$ cat src/rtl/rvfi_bus_dmem_write_check.sv
// ---------------------------------------------------------------------------
// rvfi_bus_dmem_write_check
//   Write-direction checker for the RVFI bus channel. Every byte that a
//   retired store writes to the watched word (dmem_addr) must later appear on
//   the data-side bus with the same value, within MAX_LAT cycles.
//
// Ports
//   clock / reset     sampling clock, asynchronous active-low reset
//   check             enables the embedded assertion this cycle
//   dmem_addr         watched XLEN-aligned word address (held by harness)
//   rvfi_valid        retire valid, one bit per retire channel
//   rvfi_mem_addr     retire memory address, NRET x XLEN
//   rvfi_mem_wmask    retire write byte mask, NRET x XLEN/8
//   rvfi_mem_wdata    retire write data, NRET x XLEN
//   rvfi_bus_valid    bus transfer valid, one bit per bus channel
//   rvfi_bus_data     1 = data-side transfer, 0 = instruction fetch
//   rvfi_bus_addr     bus byte address of lane 0, NBUS x XLEN
//   rvfi_bus_wmask    bus write byte mask, NBUS x BUSLEN/8
//   rvfi_bus_wdata    bus write data, NBUS x BUSLEN
//   pend_mask         bytes retired but not yet seen on the bus
//   err_data          sticky: bus wrote a pending byte with the wrong value
//   err_timeout       sticky: bytes pending for MAX_LAT consecutive cycles
//   drained           one-cycle pulse: pending set emptied without error
// ---------------------------------------------------------------------------
module rvfi_bus_dmem_write_check #(
  parameter int unsigned XLEN    = 32,
  parameter int unsigned BUSLEN  = 32,
  parameter int unsigned NRET    = 1,
  parameter int unsigned NBUS    = 1,
  parameter int unsigned MAX_LAT = 16
) (
  input  logic                       clock,
  input  logic                       reset,
  input  logic                       check,
  input  logic [XLEN-1:0]            dmem_addr,
  input  logic [NRET-1:0]            rvfi_valid,
  input  logic [NRET*XLEN-1:0]       rvfi_mem_addr,
  input  logic [NRET*XLEN/8-1:0]     rvfi_mem_wmask,
  input  logic [NRET*XLEN-1:0]       rvfi_mem_wdata,
  input  logic [NBUS-1:0]            rvfi_bus_valid,
  input  logic [NBUS-1:0]            rvfi_bus_data,
  input  logic [NBUS*XLEN-1:0]       rvfi_bus_addr,
  input  logic [NBUS*BUSLEN/8-1:0]   rvfi_bus_wmask,
  input  logic [NBUS*BUSLEN-1:0]     rvfi_bus_wdata,
  output logic [XLEN/8-1:0]          pend_mask,
  output logic                       err_data,
  output logic                       err_timeout,
  output logic                       drained
);

  localparam int unsigned NB      = XLEN / 8;
  localparam int unsigned BB      = BUSLEN / 8;
  localparam int unsigned IDX_W   = (NB > 1) ? $clog2(NB) : 1;
  localparam int unsigned LAT_W   = (MAX_LAT > 1) ? $clog2(MAX_LAT) : 1;
  localparam int unsigned LAT_LIM = (MAX_LAT > 0) ? (MAX_LAT - 1) : 0;

  typedef enum logic [1:0] {
    S_IDLE = 2'd0,
    S_WAIT = 2'd1,
    S_ERR  = 2'd2
  } state_e;

  state_e                 state_q, state_d;
  logic [NB-1:0]          pend_q, pend_d;
  logic [NB-1:0][7:0]     exp_q, exp_d;
  logic [LAT_W-1:0]       lat_q, lat_d;
  logic                   err_data_q, err_data_d;
  logic                   err_to_q, err_to_d;
  logic                   drained_q, drained_d;

  logic                   added_c;
  logic                   mismatch_c;
  logic                   timeout_c;
  logic [XLEN-1:0]        off_c;

  // Byte tracking: retire channels first, then bus channels, so a store and
  // a matching bus write in the same cycle cancel out.
  always_comb begin
    pend_d     = pend_q;
    exp_d      = exp_q;
    added_c    = 1'b0;
    mismatch_c = 1'b0;
    off_c      = '0;

    for (int c = 0; c < int'(NRET); c++) begin
      if (rvfi_valid[c] && (rvfi_mem_addr[c*XLEN +: XLEN] == dmem_addr)) begin
        for (int j = 0; j < int'(NB); j++) begin
          if (rvfi_mem_wmask[c*NB + j]) begin
            exp_d[j]  = rvfi_mem_wdata[c*XLEN + j*8 +: 8];
            pend_d[j] = 1'b1;
            added_c   = 1'b1;
          end
        end
      end
    end

    for (int b = 0; b < int'(NBUS); b++) begin
      for (int i = 0; i < int'(BB); i++) begin
        if (rvfi_bus_valid[b] && rvfi_bus_data[b] && rvfi_bus_wmask[b*BB + i]) begin
          // Offset of this lane relative to the watched word, modulo 2^XLEN.
          off_c = rvfi_bus_addr[b*XLEN +: XLEN] + XLEN'(i) - dmem_addr;
          if ((off_c < XLEN'(NB)) && pend_d[off_c[IDX_W-1:0]]) begin
            if (rvfi_bus_wdata[b*BUSLEN + i*8 +: 8] != exp_d[off_c[IDX_W-1:0]]) begin
              mismatch_c = 1'b1;
            end
            pend_d[off_c[IDX_W-1:0]] = 1'b0;
          end
          // Writes to bytes that are not pending are evictions of older data.
        end
      end
    end
  end

  // Timeout fires on the last allowed waiting cycle with bytes still pending.
  always_comb begin
    timeout_c = 1'b0;
    if ((MAX_LAT != 0) && (state_q == S_WAIT) && !added_c &&
        (lat_q == LAT_W'(LAT_LIM)) && (pend_d != '0)) begin
      timeout_c = 1'b1;
    end
  end

  // FSM state register.
  always_ff @(posedge clock or negedge reset) begin
    if (!reset) begin
      state_q <= S_IDLE;
    end else begin
      state_q <= state_d;
    end
  end

  // FSM next-state logic.
  always_comb begin
    state_d = state_q;
    case (state_q)
      S_IDLE: begin
        if (mismatch_c || timeout_c) begin
          state_d = S_ERR;
        end else if (pend_d != '0) begin
          state_d = S_WAIT;
        end
      end
      S_WAIT: begin
        if (mismatch_c || timeout_c) begin
          state_d = S_ERR;
        end else if (pend_d == '0) begin
          state_d = S_IDLE;
        end
      end
      S_ERR:   state_d = S_ERR;
      default: state_d = S_ERR;
    endcase
  end

  // FSM output and latency-counter next values.
  always_comb begin
    err_data_d = err_data_q | mismatch_c;
    err_to_d   = err_to_q | timeout_c;
    drained_d  = 1'b0;
    lat_d      = lat_q;

    // Leaving WAIT for IDLE implies no error flag is set (errors go to ERR).
    if ((state_q == S_WAIT) && (state_d == S_IDLE)) begin
      drained_d = 1'b1;
    end

    if ((state_q == S_IDLE) || added_c) begin
      lat_d = '0;
    end else if ((state_q == S_WAIT) && (lat_q != '1)) begin
      lat_d = lat_q + LAT_W'(1);
    end
  end

  // Datapath and status registers.
  always_ff @(posedge clock or negedge reset) begin
    if (!reset) begin
      pend_q     <= '0;
      exp_q      <= '0;
      lat_q      <= '0;
      err_data_q <= 1'b0;
      err_to_q   <= 1'b0;
      drained_q  <= 1'b0;
    end else begin
      pend_q     <= pend_d;
      exp_q      <= exp_d;
      lat_q      <= lat_d;
      err_data_q <= err_data_d;
      err_to_q   <= err_to_d;
      drained_q  <= drained_d;
    end
  end

  assign pend_mask   = pend_q;
  assign err_data    = err_data_q;
  assign err_timeout = err_to_q;
  assign drained     = drained_q;

  // Formal hooks: no error while checking is enabled; reachability of a drain.
  a_no_err: assert property (@(posedge clock) disable iff (!reset)
                             check |-> (!err_data && !err_timeout));
  c_drained: cover property (@(posedge clock) disable iff (!reset)
                             check && drained);

endmodule
$ cat config.mk
export PLATFORM = asap7
export DESIGN_NAME = rvfi_bus_dmem_write_check
export DESIGN_NICKNAME = d
export VERILOG_FILES = /design/src/rtl/rvfi_bus_dmem_write_check.sv
export SDC_FILE = /design/constraint.sdc
export NUM_CORES = 1
export LEC_CHECK = 0
export ABC_AREA = 1
export BUFFER_PORTS_ARGS = -buffer_cell BUFx2_ASAP7_75t_R
export CORE_MARGIN = 1
export CORE_UTILIZATION = 40
export CORNER = BC
export CTS_BUF_LIST = BUFx8_ASAP7_75t_R
export DETAILED_ROUTE_END_ITERATION = 12
export PLACE_DENSITY = 0.66
export SETUP_SLACK_MARGIN = 50.0
export SKIP_CTS_REPAIR_TIMING = 1
export SYNTH_ARGS = -nofsm -noshare
export SYNTH_HDL_FRONTEND = slang
export SYNTH_SLANG_ARGS = --single-unit
$ cat constraint.sdc
# times in ps, capacitances in fF
create_clock -name clock -period 660 [get_ports clock]
set_input_delay 99 -clock clock [delete_from_list [all_inputs] [get_ports clock]]
set_output_delay 99 -clock clock [all_outputs]
set_load 0.5 [all_outputs]
$ cat asap7_excerpts/config.mk
# Some lines of asap7/config.mk
# The design's config.mk overrides what is set with ?=.
export DONT_USE_CELLS          = *x1p*_ASAP7* *xp*_ASAP7*
export DONT_USE_CELLS          += SDF* ICG*
export IO_PLACER_H             ?= M4
export IO_PLACER_V             ?= M5
export MIN_ROUTING_LAYER       ?= M2
export MIN_CLK_ROUTING_LAYER   ?= M4
export MAX_ROUTING_LAYER       ?= M7
$ cat asap7_excerpts/tech.lef
# Some lines of asap7/lef/asap7_tech_1x_201209.lef
LAYER M2
  TYPE ROUTING ;
  DIRECTION HORIZONTAL ;
  WIDTH 0.018 ;
  PITCH 0.045 0.036 ;
END M2
LAYER M3
  TYPE ROUTING ;
  DIRECTION VERTICAL ;
  PITCH 0.036 ;
  WIDTH 0.018 ;
END M3
LAYER M4
  TYPE ROUTING ;
  DIRECTION HORIZONTAL ;
  PITCH 0.048 ;
  WIDTH 0.024 ;
END M4
LAYER M5
  TYPE ROUTING ;
  DIRECTION VERTICAL ;
  PITCH 0.048 ;
  WIDTH 0.024 ;
END M5
LAYER M6
  TYPE ROUTING ;
  DIRECTION HORIZONTAL ;
  PITCH 0.064 ;
  WIDTH 0.032 ;
END M6
LAYER M7
  TYPE ROUTING ;
  DIRECTION VERTICAL ;
  PITCH 0.064 ;
  WIDTH 0.032 ;
  TYPE ROUTING ;
  DIRECTION VERTICAL ;
END M7
# Some lines of asap7/lef/asap7sc7p5t_28_R_1x_220121a.lef
SITE asap7sc7p5t
  CLASS CORE ;
  SIZE 0.054 BY 0.270 ;
END asap7sc7p5t
$ cat asap7_excerpts/setRC.tcl
# Some lines of asap7/setRC.tcl
# Resistance in kohm and capacitance in fF, per um of wire. Final timing uses extracted values instead.
set_layer_rc -layer M2 -resistance 4.62311E-02 -capacitance 1.84542E-01
set_layer_rc -layer M3 -resistance 3.63251E-02 -capacitance 1.53955E-01
set_layer_rc -layer M4 -resistance 2.03083E-02 -capacitance 1.89434E-01
set_layer_rc -layer M5 -resistance 1.93005E-02 -capacitance 1.71593E-01
set_layer_rc -layer M6 -resistance 1.18619E-02 -capacitance 1.76146E-01
set_layer_rc -layer M7 -resistance 1.25311E-02 -capacitance 1.47030E-01
set_wire_rc -signal -resistance 3.23151E-02 -capacitance 1.73323E-01
set_wire_rc -clock -resistance 5.13971E-02 -capacitance 1.44549E-01
$ cat asap7_excerpts/cells.lib
/* Excerpt of the cell library that the flow read, with its values unchanged. Cells: for some kinds
   of gate, the type with the most total area after synthesis of the first run. Some cells of the
   worst setup path after layout of the first run are included. Delay tables are given for some arcs
   of that path, cut to the rows and columns near its slews and loads. Further tables are examples,
   with their first few index points only. Units and nominal conditions, the same in each file, are
   given once. Other cells, attributes and tables are omitted. */
/* asap7/lib/NLDM/asap7sc7p5t_AO_RVT_FF_nldm_211120.lib.gz */
library (asap7sc7p5t_AO_RVT_FF_nldm_211120) {
  delay_model : table_lookup;
  capacitive_load_unit (1,ff);
  leakage_power_unit : "1pW";
  time_unit : "1ps";
  voltage_unit : "1V";
  input_threshold_pct_fall : 50;
  input_threshold_pct_rise : 50;
  nom_temperature : 0;
  nom_voltage : 0.77;
  output_threshold_pct_fall : 50;
  output_threshold_pct_rise : 50;
  slew_lower_threshold_pct_fall : 10;
  slew_lower_threshold_pct_rise : 10;
  slew_upper_threshold_pct_fall : 90;
  slew_upper_threshold_pct_rise : 90;
  operating_conditions (PVT_0P77V_0C) {
    process : 1;
    temperature : 0;
    voltage : 0.77;
  }
  lu_table_template (delay_template_7x7_x1) {
    variable_1 : input_net_transition;
    variable_2 : total_output_net_capacitance;
  }
  cell (AO21x1_ASAP7_75t_R) {
    area : 0.08748;
    pin (Y) {
      direction : output;
      function : "(A1 * A2) + (B)";
      max_capacitance : 46.08;
      timing () {
        related_pin : "A1";
        timing_sense : positive_unate;
        timing_type : combinational;
        cell_fall (delay_template_7x7_x1) {
          index_1 ("5, 10, 20, 40");
          index_2 ("1.44, 2.88, 5.76");
          values ( \
            "16.4411, 20.2241, 27.1479", \
            "17.9323, 21.7202, 28.649", \
            "20.8265, 24.6215, 31.5558", \
            "25.0844, 28.9883, 36.0342" \
          );
        }
      }
    }
    pin (A1) {
      direction : input;
      capacitance : 0.620008;
    }
    pin (A2) {
      direction : input;
      capacitance : 0.634173;
    }
    pin (B) {
      direction : input;
      capacitance : 0.634463;
    }
  }
}
/* asap7/lib/NLDM/asap7sc7p5t_INVBUF_RVT_FF_nldm_220122.lib.gz */
library (asap7sc7p5t_INVBUF_RVT_FF_nldm_211120) {
  lu_table_template (delay_template_7x7_x1) {
    variable_1 : input_net_transition;
    variable_2 : total_output_net_capacitance;
  }
  cell (INVx1_ASAP7_75t_R) {
    area : 0.04374;
    pin (Y) {
      direction : output;
      function : "!A";
      max_capacitance : 46.08;
      timing () {
        related_pin : "A";
        timing_sense : negative_unate;
        timing_type : combinational;
        cell_fall (delay_template_7x7_x1) {
          index_1 ("20, 40");
          index_2 ("0.72, 1.44, 2.88");
          values ( \
            "7.4414, 10.1602, 14.3589", \
            "9.35102, 13.0167, 18.6943" \
          );
        }
      }
    }
    pin (A) {
      direction : input;
      capacitance : 0.683716;
    }
  }
}
/* asap7/lib/NLDM/asap7sc7p5t_SIMPLE_RVT_FF_nldm_211120.lib.gz */
library (asap7sc7p5t_SIMPLE_RVT_FF_nldm_250407) {
  lu_table_template (delay_template_7x7) {
    variable_1 : input_net_transition;
    variable_2 : total_output_net_capacitance;
  }
  power_lut_template (power_template_7x7) {
    variable_1 : input_transition_time;
    variable_2 : total_output_net_capacitance;
  }
  cell (FAx1_ASAP7_75t_R) {
    area : 0.20412;
    pin (CON) {
      direction : output;
      function : "(!A * !B) + (!A * !CI) + (!B * !CI)";
      max_capacitance : 46.08;
    }
    pin (SN) {
      direction : output;
      function : "(A * B * !CI) + (A * !B * CI) + (!A * B * CI) + (!A * !B * !CI)";
      max_capacitance : 46.08;
      timing () {
        related_pin : "CI";
        timing_sense : non_unate;
        timing_type : combinational;
        cell_fall (delay_template_7x7) {
          index_1 ("20, 40");
          index_2 ("5.76, 11.52, 23.04");
          values ( \
            "93.8075, 165.103, 307.413", \
            "100.149, 171.524, 313.858" \
          );
        }
      }
    }
    pin (A) {
      direction : input;
      capacitance : 2.04328;
    }
    pin (B) {
      direction : input;
      capacitance : 2.24198;
    }
    pin (CI) {
      direction : input;
      capacitance : 1.65129;
    }
  }
  cell (NAND2x1_ASAP7_75t_R) {
    area : 0.08748;
    cell_leakage_power : 73.0228;
    leakage_power () {
      value : 73.0228;
    }
    pin (Y) {
      direction : output;
      function : "(!A) + (!B)";
      max_capacitance : 46.08;
      timing () {
        related_pin : "B";
        timing_sense : negative_unate;
        timing_type : combinational;
        cell_rise (delay_template_7x7) {
          index_1 ("5, 10, 20, 40, 80");
          index_2 ("1.44, 2.88, 5.76, 11.52");
          values ( \
            "8.31209, 12.2772, 19.9626, 35.14", \
            "9.91639, 13.8902, 21.6295, 36.8554", \
            "12.84, 17.2648, 25.0184, 40.2995", \
            "16.99, 22.7989, 31.8865, 47.2529", \
            "23.0692, 30.6842, 42.7136, 61.0688" \
          );
        }
      }
      internal_power () {
        related_pin : "B";
        rise_power (power_template_7x7) {
          index_1 ("5, 10, 20");
          index_2 ("0.72, 1.44");
          values ( \
            "0.258992, 0.283162", \
            "0.236216, 0.257186", \
            "0.228164, 0.240709" \
          );
        }
      }
    }
    pin (A) {
      direction : input;
      capacitance : 1.07898;
    }
    pin (B) {
      direction : input;
      capacitance : 1.08055;
    }
  }
  cell (NOR2x1_ASAP7_75t_R) {
    area : 0.08748;
    cell_leakage_power : 45.8729;
    leakage_power () {
      value : 45.8729;
    }
    pin (Y) {
      direction : output;
      function : "(!A * !B)";
      max_capacitance : 46.08;
      timing () {
        related_pin : "B";
        timing_sense : negative_unate;
        timing_type : combinational;
        cell_fall (delay_template_7x7) {
          index_1 ("10, 20, 40");
          index_2 ("5.76, 11.52, 23.04");
          values ( \
            "19.3799, 32.7821, 59.4597", \
            "22.5113, 35.9617, 62.696", \
            "28.5541, 42.3803, 69.1332" \
          );
        }
      }
    }
    pin (A) {
      direction : input;
      capacitance : 1.08944;
    }
    pin (B) {
      direction : input;
      capacitance : 1.10419;
    }
  }
  cell (XOR2x2_ASAP7_75t_R) {
    area : 0.16038;
    cell_leakage_power : 157.72;
    leakage_power () {
      value : 157.72;
    }
    pin (Y) {
      direction : output;
      function : "(A * !B) + (!A * B)";
      max_capacitance : 92.16;
    }
    pin (A) {
      direction : input;
      capacitance : 0.995826;
    }
    pin (B) {
      direction : input;
      capacitance : 1.08174;
    }
  }
}
== The excerpt's cells in the synthesized netlist of the first run ==
{| class="wikitable"
|+ Cells by type
! library cell !! number !! area of all instances (µm²)
|-
| NAND2x1 || 341 || 29.831
|-
| NOR2x1 || 228 || 19.945
|-
| XOR2x2 || 123 || 19.727
|-
| INVx1 || 303 || 13.253
|-
| AO21x1 || 99 || 8.661
|-
| FAx1 || 30 || 6.124
|-
| other types (37) || 836 || 109.233
|-
| total || 1960 || 206.774
|}

== Slew, load and delay along the final worst setup path of the first run ==
With extracted wires. A load is pins plus wire; the timer also models wire resistance, so a delay can differ from the table's value at that load.

* Path kind: input-to-reg
* Arrival at the input port: 99.0 ps

{| class="wikitable"
|+ Arc by arc
! library cell !! arc !! transitions !! input wire delay (ps) !! input transition (ps) !! fanout !! load capacitance (fF) !! arc delay (ps) !! arrival at the output (ps)
|-
| BUFx2 || A -> Y || rise -> rise || 0.1 || 0.2 || 6 || 7.68 || 19.5 || 118.6
|-
| INVx1 || A -> Y || rise -> fall || 1.6 || 27.6 || 1 || 1.13 || 9.9 || 130.1
|-
| NAND2x1 || B -> Y || fall -> rise || 0.0 || 12.0 || 2 || 3.51 || 16.1 || 146.2
|-
| FAx1 || CI -> SN || rise -> fall || 0.4 || 27.3 || 5 || 6.39 || 99.9 || 246.5
|-
| INVx1 || A -> Y || fall -> rise || 1.3 || 129.3 || 5 || 7.49 || 56.5 || 304.2
|-
| NOR2x2 || A -> Y || rise -> fall || 0.4 || 75.1 || 4 || 5.75 || 27.3 || 331.9
|-
| NAND2x1 || B -> Y || fall -> rise || 0.9 || 32.9 || 2 || 2.57 || 19.6 || 352.4
|-
| OAI21x1 || A1 -> Y || rise -> fall || 0.2 || 30.3 || 5 || 6.08 || 20.8 || 373.4
|-
| AOI21x1 || B -> Y || fall -> rise || 1.4 || 35.1 || 3 || 3.29 || 22.9 || 397.6
|-
| INVx1 || A -> Y || rise -> fall || 0.2 || 29.9 || 2 || 2.01 || 13.5 || 411.2
|-
| AO21x1 || A1 -> Y || fall -> fall || 0.1 || 17.2 || 3 || 3.49 || 25.1 || 436.5
|-
| OA21x2 || A1 -> Y || fall -> fall || 0.4 || 21.2 || 1 || 1.20 || 20.0 || 456.9
|-
| NAND2x1 || B -> Y || fall -> rise || 0.1 || 8.9 || 1 || 1.71 || 10.2 || 467.3
|-
| NOR2x1 || A -> Y || rise -> fall || 0.2 || 17.1 || 1 || 1.94 || 13.5 || 480.9
|-
| NAND3x1 || A -> Y || fall -> rise || 0.3 || 15.8 || 1 || 1.36 || 12.3 || 493.5
|-
| NOR3x1 || C -> Y || rise -> fall || 0.1 || 18.6 || 1 || 3.47 || 20.2 || 513.8
|-
| OAI21x1 || B -> Y || fall -> rise || 1.2 || 27.4 || 1 || 1.31 || 10.0 || 525.0
|-
| NOR2x1 || B -> Y || rise -> fall || 0.1 || 21.2 || 5 || 6.06 || 23.1 || 548.3
|-
| AOI21x1 || A2 -> Y || fall -> rise || 0.9 || 36.1 || 1 || 1.57 || 15.6 || 564.7
|-
| OAI21x1 || B -> Y || rise -> fall || 0.2 || 18.8 || 2 || 1.95 || 12.6 || 577.5
|-
| NAND2x1 || A -> Y || fall -> rise || 0.2 || 18.0 || 1 || 2.32 || 16.4 || 594.1
|-
| NOR2x2 || B -> Y || rise -> fall || 0.2 || 20.6 || 4 || 5.28 || 14.9 || 609.2
|-
| OAI21x1 || A2 -> Y || fall -> rise || 0.5 || 19.9 || 1 || 0.79 || 10.8 || 620.5
|}

* Data arrival time: 620.6 ps
* Required time: 684.2 ps
* Path slack: 63.6 ps

==> results of run 1 <==
area by class of cell:
cell class / instances / area [um2] / share of cell area (%)
inverters: 317 / 14.11 / 6.222
tie cells: 45 / 1.968 / 0.8677
flip-flops and latches: 45 / 17.06 / 7.520
repair buffers: 212 / 15.99 / 7.051
multi-input cells: 1549 / 171.8 / 75.72
well taps: 166 / 4.841 / 2.134
clock buffers: 5 / 0.8748 / 0.3857
clock inverters: 3 / 0.2187 / 0.09641
placed cells by master, fill, tap and decap left out, types with 11 or more instances in the layout:
cell / n
XNOR2x2: 60
NAND3x1: 41
AOI22x1: 11
INVx1: 303
AND4x1: 18
TIEHIx1: 45
NOR3x1: 20
AND3x1: 60
AND2x2: 86
OAI21x1: 162
AO21x1: 99
BUFx2: 179
XOR2x2: 123
OA21x2: 22
NAND2x1: 341
DFFASRHQNx1: 45
OR2x2: 20
NAND2x2: 13
BUFx3: 32
OAI22x1: 11
INVx2: 13
AOI21x1: 150
FAx1: 30
NOR2x1: 228
registers in the layout, summed over array words and instances (netlist names):
signal,cells
exp_q,32
lat_q,4
pend_mask,4
state_q,2
drained,1
err_data,1
err_timeout,1
final timing paths:
path | end | start | slack [ps] | cells after the start
setup / recovery | state_q[1]$_DFF_PN0_ | dmem_addr[8] | 64 | 23
hold / removal | err_timeout$_DFF_PN0_ | err_timeout$_DFF_PN0_ | 37 | 1
setup reg to reg | state_q[1]$_DFF_PN0_ | pend_mask[0]$_DFF_PN0_ | 373 | 15
hold reg to reg | err_timeout$_DFF_PN0_ | err_timeout$_DFF_PN0_ | 37 | 1
max in group asynchronous | err_data$_DFF_PN0_ | reset | 544 | 1
min in group asynchronous | exp_q[5]$_DFF_PN0_ | reset | 86 | 1
kinds of logic (layout without fill, tap and decap cells):
| family | Yosys count | after routing |
|---|---|---|
| xor gates and xnor gates | 187 | 187 |
| buffers and inverters | 365 | 537 |
| AOI/OAI and AO/OA | 475 | 475 |
| DFF | 45 | 45 |
| other | 1 | 45 |
| adders and majority gates | 30 | 30 |
| and+or+nand+nor | 857 | 857 |
per-stage QoR:
stage                     instance area (um2)  hold slack [ps]  util (%)
after floorplan                         208.7            35.90         -
after global placement                  224.2            37.57     44.11
after detailed placement                224.2            37.48     44.11
after CTS                               225.3            37.70     44.33
after global routing                    226.8            38.25     44.63
final                                   226.8            37.36     44.63
routing by layer:
metal,GRT usage [%],vias to the layer above,wire length [um]
M3,24.87,1014,2984
M1,-,6536,-
M6,0,2,0
M5,2.236,2,169
M4,2.214,127,560
M2,23.82,9290,1961
M7,0,-,0
power groups by stage:
stage	Sequential, W	Combinational, W	Clock [W]
after floorplan	0.0000827	0.000588	0
after global placement	0.0000828	0.000692	0
after detailed placement	0.0000828	0.000697	0
after CTS	0.0000808	0.000698	0.0000766
after global routing	0.0000807	0.000734	0.0000802
final	0.0000807	0.000710	0.0000763
==> results.md, run 1 <==
* RD Place Congestion at 0.6539
* Peak supply drop at 0.001174 V
* Core Area at 508.3 um2
* Max Clock Freq at 1.677 GHz
* CP Max Fanout at 6
* Area Overhead vs Synth at 9.702%
* Area contributors post-synth: NAND2x1 14%, NOR2x1 9.6%, XOR2x2 9.5%
* Comb power frac at 81.9%
* Slowest stage cell, crit path: FAx1
* Kind of critical path: in -> reg
* Unique masters post-synth at 43
* #FFs+latches synth at 45
* Setup TNS at 0 ps
* Sequential fraction of design power at 9.3%
* Routed WL per cell at 2.424 um
* # Max-Cap Violations at 0
* Slew HR at 47.02%
* Kind of cell adding the most delay to the critical path: simple AND/OR/NAND/NOR gates
* Die ar. at 611.9 um2
* Largest family of logic cells by synthesized area: simple AND/OR/NAND/NOR gates
* GRT Total Usage at 11.06%
* Synth area leader: NAND2x1
* Mapped Cells at 1,960
* Max clock buf depth at 2
* Cell Count, Final, Fillers Out at 2,342
* Top_reg_cell synth: DFFASRHQNx1
* Vias in the first global route at 15.97k
* Cell count after placement at 2,317
* Unrepaired setup endpoints after global routing: yes
* Clk Latency, worst-skew pair at 39 ps
* CP required at 684 ps
* Final #Nets at 2,379
* Cts bufs inserted at 5
* Antenna cells at 0
* Count of final hold-check violations at 0
* Final worst setup slack at 63.62 ps
* Min-delay worst type: reg -> reg
* Sequential share of the synthesized area at 8.250%
* Top-area cell type share of the netlist area at 14.43%
* Root buffer cell: BUFx8
* Post-DRT Antenna Nets at 0
* Status: finished clean
* Total iterations of the first detailed-routing run at 4
* CP max stage delay at 100 ps
* Tot Pwr at 0.0008672 W
* Die Wd at 24.74 um
* Fraction of layout cells with a size suffix above 1 at 26.75%
* Fill count at 2,703
* Fin. max-slew vios at 0
* Adder and majority gate portion of the synthesized area at 2.962%
* Initial Util at 40.68%
* Mean area per synthesized cell at 0.1055 um2
* DR DRC count at 0
* Die Ht at 24.74 um
* Clock skew at 3.173 ps
* Sw frac at 52.32%
* TritonCTS clock tree: built
* I/O pins at 181
* Simple-Gate Fraction of Synth Area at 39.65%
* DP Worst Slack at -6.482 ps
* Reg clk slew, reported paths at 14 ps
* PortBufs at 179
* Power Density at 3823 mW/mm2
* Worst path cell trace: BUFx2 -> INVx1 -> NAND2x1 -> FAx1 -> INVx1 -> NOR2x2 -> NAND2x1 -> OAI21x1 -> AOI21x1 -> INVx1 -> AO21x1 -> OA21x2 -> NAND2x1 -> NOR2x1 -> NAND3x1 -> NOR3x1 -> OAI21x1 -> NOR2x1 -> AOI21x1 -> OAI21x1 -> NAND2x1 -> NOR2x2 -> OAI21x1
* Slew at the pin closest to its max-slew limit at 169.5 ps
* Post-synthesis xor/xnor area fraction at 14.53%
* Buffers plus inverters on the worst setup path at 4
* Async SR Flop Fraction at 100.0%
* Vias per Instance at 7.246
* Vias at 16.97k
* Top post-synthesis cells by count: 341 x NAND2x1, 303 x INVx1, 228 x NOR2x1
* Worst setup EP type: flop
* Total clock sinks at 45
* Row count at 83
* Final wirelength at 5677 um
* Crit share post-route at 90.36%
* Worst Setup Start Kind: input port
* Clock power share at 8.8%
* Cell with the most instances after synthesis: NAND2x1
* Endpoints failing setup at 0
* Sw Pwr at 0.0004538 W
* Power Internal at 0.0004133 W
* Initial drt markers at 194
* Complex-gate fraction of the synthesized area at 25.93%
* First-pass GRT wire length at 8491 um
* Yosys warns at 1
* Static Leak at 146.2 nW
* Crit path DAT at 621 ps
* Mapped cell area at 206.8 um2
* Crit path time final at 596.4 ps
* Gr ovfl total at 0
* Largest net degree at the start of global routing at 48
* Dpl hpwl at 5119 um
* H-tree depth at 2
Power figures use the tool's default switching activity.
==> run 2: changes to the inputs <==
--- a/config.mk
+++ b/config.mk
@@ -13,6 +13,7 @@
 export CTS_BUF_LIST = BUFx8_ASAP7_75t_R
 export DETAILED_ROUTE_END_ITERATION = 12
 export PLACE_DENSITY = 0.66
+export RECOVER_POWER = 100
 export SETUP_SLACK_MARGIN = 50.0
 export SKIP_CTS_REPAIR_TIMING = 1
 export SYNTH_ARGS = -nofsm -noshare
==> run 2 against run 1 <==
Wire length shrank 0.12%. Clock power is essentially flat. Global-route usage is the same. Flip-flop and latch count is the same. Clock skew is essentially flat. Total power shrank 0.11%. Non-clock buffer count is the same. Core utilization shrank 0.10 points.
==> results.md, run 2 (synthesized netlist as in run 1, its figures left out) <==
* Crit path time final at 609.4 ps (+12.99 ps)
* Max clock buf depth at 2 (unchanged)
* Vias at 16.99k (+0.13%)
* Post-DRT Antenna Nets at 0 (unchanged)
* I/O pins at 181 (unchanged)
* Clk Latency, worst-skew pair at 39 ps (about the same)
* Area Overhead vs Synth at 9.455%
* Final worst setup slack at 50.62 ps (-12.99 ps)
* Worst Setup Start Kind: input port
* Slew at the pin closest to its max-slew limit at 169.6 ps (+0.03993 ps)
* Cts bufs inserted at 5 (unchanged)
* Kind of critical path: in -> reg
* Commonest cells after routing, fill and taps aside: 342 x NAND2x1, 303 x INVx1, 230 x NOR2x1
* Row count at 83 (unchanged)
* DP Worst Slack at -6.482 ps (unchanged)
* Static Leak at 145.9 nW (-0.24%)
* Total clock sinks at 45 (unchanged)
* Die Wd at 24.74 um (unchanged)
* Max Clock Freq at 1.641 GHz (-2.1%)
* # Max-Cap Violations at 0 (unchanged)
* R2R depth at 15 (unchanged)
* Routed WL per cell at 2.421 um (-0.12%)
* Min-Delay Path Depth at 1 (unchanged)
* Dpl hpwl at 5119 um (unchanged)
* Gr ovfl total at 0 (unchanged)
* Worst setup path endpoint: drained$_DFF_PN0_
* Reg clk slew, reported paths at 14 ps (about the same)
* GRT Total Usage at 11.06% (unchanged)
* Root buffer cell: BUFx8
* Count of final hold-check violations at 0 (unchanged)
* Die Ht at 24.74 um (unchanged)
* Crit path DAT at 633 ps (+13 ps)
* R2R setup slack at 372 ps (about the same)
* H-tree depth at 2 (unchanged)
* Reg2reg start: pend_mask[0]$_DFF_PN0_
* Total iterations of the first detailed-routing run at 4 (unchanged)
* Largest net degree at the start of global routing at 48 (unchanged)
* Vias in the first global route at 15.97k (unchanged)
* Power Density at 3827 mW/mm2 (+0.11%)
* Core Area at 508.3 um2 (unchanged)
* TritonCTS clock tree: built
* Crit path from: dmem_addr[8]
* Final wirelength at 5670 um (-0.12%)
* Endpoints failing setup at 0 (unchanged)
* Cell Count, Final, Fillers Out at 2,342 (unchanged)
* Antenna cells at 0 (unchanged)
* Initial drt markers at 182 (-6.2%)
* Cell count after placement at 2,317 (unchanged)
* Largest Register: exp_q
* Power Internal at 0.0004132 W (about the same)
* RD Place Congestion at 0.6539 (unchanged)
* Fraction of layout cells with a size suffix above 1 at 26.52% (-0.23 points)
* Slew HR at 47.01% (about the same)
* Initial Util at 40.68% (unchanged)
* Die ar. at 611.9 um2 (unchanged)
* Final #Nets at 2,379 (unchanged)
* CP Max Fanout at 6 (unchanged)
* PortBufs at 179 (unchanged)
* Status: finished clean
* Sw Pwr at 0.0004529 W (-0.19%)
* DR DRC count at 0 (unchanged)
* Vias per Instance at 7.256 (+0.13%)
* Comb power frac at 81.9% (about the same)
* CP required at 684 ps (about the same)
* Clock skew at 3.171 ps (-0.002040 ps)
* Fin. max-slew vios at 0 (unchanged)
* Peak supply drop at 0.001178 V (+0.33%)
* Hold_sp: err_timeout$_DFF_PN0_
* Crit share post-route at 92.33% (+2.0 points)
* Unrepaired setup endpoints after global routing: yes
* Commonest non-fill, non-tap cell in the layout: NAND2x1
* Min-delay worst type: reg -> reg
* Worst setup EP type: flop
* Clock power share at 8.8% (about the same)
* First-pass GRT wire length at 8491 um (unchanged)
* Sequential fraction of design power at 9.3% (about the same)
* Sw frac at 52.29% (about the same)
* Max FFs per register at 32 (unchanged)
* FF-to-FF End: state_q[1]$_DFF_PN0_
## run 2: worst min-delay path by stage
stage | endpoint
final | err_timeout$_DFF_PN0_
after floorplan | err_timeout$_DFF_PN0_
after global placement | err_timeout$_DFF_PN0_
after CTS | err_timeout$_DFF_PN0_
after detailed placement | err_timeout$_DFF_PN0_
after global routing | err_timeout$_DFF_PN0_
## run 2: area by class of cell
type / count / area [um2]
flip-flops and latches: 45 / 17.06
fillers: 2712 / 281.9
multi-input cells: 1549 / 171.3
inverters: 317 / 14.11
clock buffers: 5 / 0.8748
tie cells: 45 / 1.968
repair buffers: 212 / 15.98
well taps: 166 / 4.841
clock inverters: 3 / 0.2187
## run 2: power by group through the flow
stage / logic, W / clock network [W] / registers [W]
final: 0.000709 / 0.0000764 / 0.0000807
after global routing: 0.000733 / 0.0000802 / 0.0000807
after CTS: 0.000698 / 0.0000766 / 0.0000808
after detailed placement: 0.000697 / 0 / 0.0000828
after global placement: 0.000692 / 0 / 0.0000828
after floorplan: 0.000588 / 0 / 0.0000827
## run 2: metal layers
layer	part of all wire [%]	routed length [um]	global-route usage [%]
M6	0.018	1	0
M7	0	0	0
M3	52	2975	24.87
M5	3.0	171	2.236
M4	9.7	552	2.214
M2	35	1968	23.82
## run 2: stage by stage
| step | area [um2] | TNS, ps | hold WS (ps) | util (%) | total power [W] |
|---|---|---|---|---|---|
| after floorplan | 208.7 | 0 | 35.90 | - | 0.0006711 |
| after global routing | 226.3 | 0 | 38.25 | 44.53 | 0.0008941 |
| after detailed placement | 224.2 | -9.351 | 37.48 | 44.11 | 0.0007802 |
| final | 226.3 | 0 | 37.36 | 44.53 | 0.0008662 |
| after global placement | 224.2 | -3.377 | 37.57 | 44.11 | 0.0007753 |
| after CTS | 225.3 | 0 | 37.70 | 44.33 | 0.0008558 |
## run 2: worst max-delay path, cell delays in order
cell and delay [ps]:
BUFx2 19, INVx1 10, NAND2x1 16, FAx1 99, INVx1 54, NOR2x1 36, NAND2x1 22, NOR2x1 21
AND2x2 24, NAND2x1 17, INVx2 8, OAI21x1 10, NAND2x1 12, NAND2x1 14, NOR2x1 9, NAND2x1 16
NOR3x2 15, NAND3x1 18, NAND3x1 10, NAND2x1 15, OAI21x1 20, OAI21x1 16, NAND2x1 12, NOR2x2 14
AND2x4 16
==> run 3: changes to the inputs <==
--- a/config.mk
+++ b/config.mk
@@ -14,6 +14,7 @@
 export DETAILED_ROUTE_END_ITERATION = 12
 export PLACE_DENSITY = 0.66
 export RECOVER_POWER = 100
+export REMOVE_ABC_BUFFERS = 1
 export SETUP_SLACK_MARGIN = 50.0
 export SKIP_CTS_REPAIR_TIMING = 1
 export SYNTH_ARGS = -nofsm -noshare
==> run 3 against run 2 <==
Maximum frequency is 0.50% lower. Flip-flop and latch count is the same. Critical path depth down 1. Sequential power barely moved. Largest cell class unchanged. Clock power shrank 1%. Non-clock buffer count down 3. Via count decreased by 0.58%.
==> results.md, run 3 (synthesized netlist as in run 1, its figures left out) <==
* Cts bufs inserted at 5 (unchanged)
* Static Leak at 145.5 nW (-0.24%)
* Die ar. at 611.9 um2 (unchanged)
* Max FFs per register at 32 (unchanged)
* TritonCTS clock tree: built
* Total clock sinks at 45 (unchanged)
* Area Overhead vs Synth at 9.195%
* Count of final hold-check violations at 0 (unchanged)
* Kind of critical path: in -> reg
* Power Density at 3824 mW/mm2 (about the same)
* Final worst setup slack at 47.57 ps (-3.049 ps)
* Initial Util at 40.68% (unchanged)
* Vias in the first global route at 15.81k (-1.0%)
* RD Place Congestion at 0.6814 (+4.2%)
* Sw frac at 52.30% (about the same)
* Die Ht at 24.74 um (unchanged)
* Hold_sp: err_timeout$_DFF_PN0_
* Post-DRT Antenna Nets at 0 (unchanged)
* Reg2reg start: pend_mask[1]$_DFF_PN0_
* Gr ovfl total at 0 (unchanged)
* Routed WL per cell at 2.447 um (+1.1%)
* CP required at 685 ps (about the same)
* Max clock buf depth at 2 (unchanged)
* Largest Register: exp_q
* Die Wd at 24.74 um (unchanged)
* Antenna cells at 0 (unchanged)
* Sw Pwr at 0.0004516 W (-0.30%)
* Largest net degree at the start of global routing at 46 (-4.2%)
* I/O pins at 181 (unchanged)
* Endpoints failing setup at 0 (unchanged)
* Crit share post-route at 92.79% (+0.46 points)
* Row count at 83 (unchanged)
* Worst setup EP type: flop
* Sequential fraction of design power at 9.3% (about the same)
* Min-delay worst type: reg -> reg
* Fin. max-slew vios at 0 (unchanged)
* Worst Setup Start Kind: input port
* Root buffer cell: BUFx8
* PortBufs at 179 (unchanged)
* Core Area at 508.3 um2 (unchanged)
* Dpl cell area at 224.1 um2 (about the same)
* Max Clock Freq at 1.633 GHz (-0.50%)
* Crit path DAT at 637 ps (+4 ps)
* H-tree depth at 2 (unchanged)
* Vias per Instance at 7.226 (-0.41%)
* DP Worst Slack at -10.70 ps (-4.217 ps)
* Clock power share at 8.7% (about the same)
* Total iterations of the first detailed-routing run at 4 (unchanged)
* Clock skew at 2.627 ps (-0.5440 ps)
* CP Max Fanout at 6 (unchanged)
* Dpl hpwl at 5111 um (-0.15%)
* Clk Latency, worst-skew pair at 39 ps (about the same)
* Status: finished clean
* First-pass GRT wire length at 8477 um (-0.16%)
* Commonest non-fill, non-tap cell in the layout: NAND2x1
* Peak supply drop at 0.001074 V (-8.8%)
* # Max-Cap Violations at 0 (unchanged)
* Reg clk slew, reported paths at 14 ps (about the same)
* Cell area after layout at 225.8 um2 (-0.24%)
* Slew HR at 45.66% (-1.4 points)
* Final wirelength at 5722 um (+0.92%)
* Commonest cells after routing, fill and taps aside: 342 x NAND2x1, 302 x INVx1, 232 x NOR2x1
* Power Internal at 0.0004117 W (-0.36%)
* GRT Total Usage at 11.06% (about the same)
* Final #Nets at 2,376 (-0.13%)
* Crit path from: dmem_addr[8]
* Vias at 16.89k (-0.58%)
* Comb power frac at 81.9% (about the same)
* Fraction of layout cells with a size suffix above 1 at 26.29% (-0.23 points)
* DR DRC count at 0 (unchanged)
* Crit path time final at 612.4 ps (+3.049 ps)
* Unrepaired setup endpoints after global routing: no
* Initial drt markers at 212 (+16%)
* Slew at the pin closest to its max-slew limit at 173.9 ps (+4.322 ps)
## run 3: worst paths after layout
path,endpoint,slack (ps),depth (start not counted)
max,drained$_DFF_PN0_,48,24
min,err_timeout$_DFF_PN0_,38,1
max reg2reg,state_q[1]$_DFF_PN0_,366,15
min reg2reg,err_timeout$_DFF_PN0_,38,1
max in group asynchronous,lat_q[0]$_DFFE_PN0P_,537,1
min in group asynchronous,exp_q[4]$_DFF_PN0_,88,1
## run 3: area by class of cell
| class | instances | area (um2) |
|---|---|---|
| Fill cell | 2729 | 282.5 |
| Multi-Input combinational cell | 1549 | 171.1 |
| Sequential cell | 45 | 17.06 |
| Timing Repair Buffer | 209 | 15.67 |
| Inverter | 317 | 14.11 |
| Tap cell | 166 | 4.841 |
| Tie cell | 45 | 1.968 |
| Clock buffer | 5 | 0.8748 |
| Clock inverter | 2 | 0.1750 |
## run 3: per-stage QoR
step	util [%]	setup TNS (ps)	power, W	hold WS, ps	cells
after global placement	44.09	0	0.0007747	37.76	2316
after detailed placement	44.09	-26.56	0.0007799	37.62	2316
final	44.42	0	0.0008634	37.54	2338
after CTS	44.30	0	0.0008549	37.82	2323
after global routing	44.42	0	0.0008905	38.73	2338
after floorplan	-	-934.1	0.0006687	35.90	1956
## run 3: layer usage
layer / global-route usage (%) / wire length, um
M4: 1.867 / 579
M6: 0 / 0
M7: 0 / 0
M5: 2.328 / 180
M2: 24.38 / 1980
M3: 24.56 / 2981
## run 3: worst max-delay path: stages
cell,delay (ps)
BUFx2,19
INVx1,10
NAND2x1,15
FAx1,95
INVx1,52
NOR2x1,32
NAND2x1,30
NOR2x1,25
AND2x2,25
NAND2x1,9
NAND2x1,8
XOR2x2,26
NAND2x2,9
NOR2x1,13
NAND2x2,10
NOR3x1,19
NAND2x1,18
OAI21x1,13
OAI21x1,15
OAI21x1,20
OAI21x1,17
NAND2x1,10
NOR2x1,20
AND2x4,19
## run 3: power by group through the flow
stage / clock network (W) / logic (W) / registers [W]
3_5_place_dp: 0 / 0.000697 / 0.0000828
2_1_floorplan: 0 / 0.000586 / 0.0000827
5_1_grt: 0.0000787 / 0.000731 / 0.0000807
4_1_cts: 0.0000761 / 0.000698 / 0.0000807
6_report: 0.0000754 / 0.000707 / 0.0000807
3_3_place_gp: 0 / 0.000692 / 0.0000828
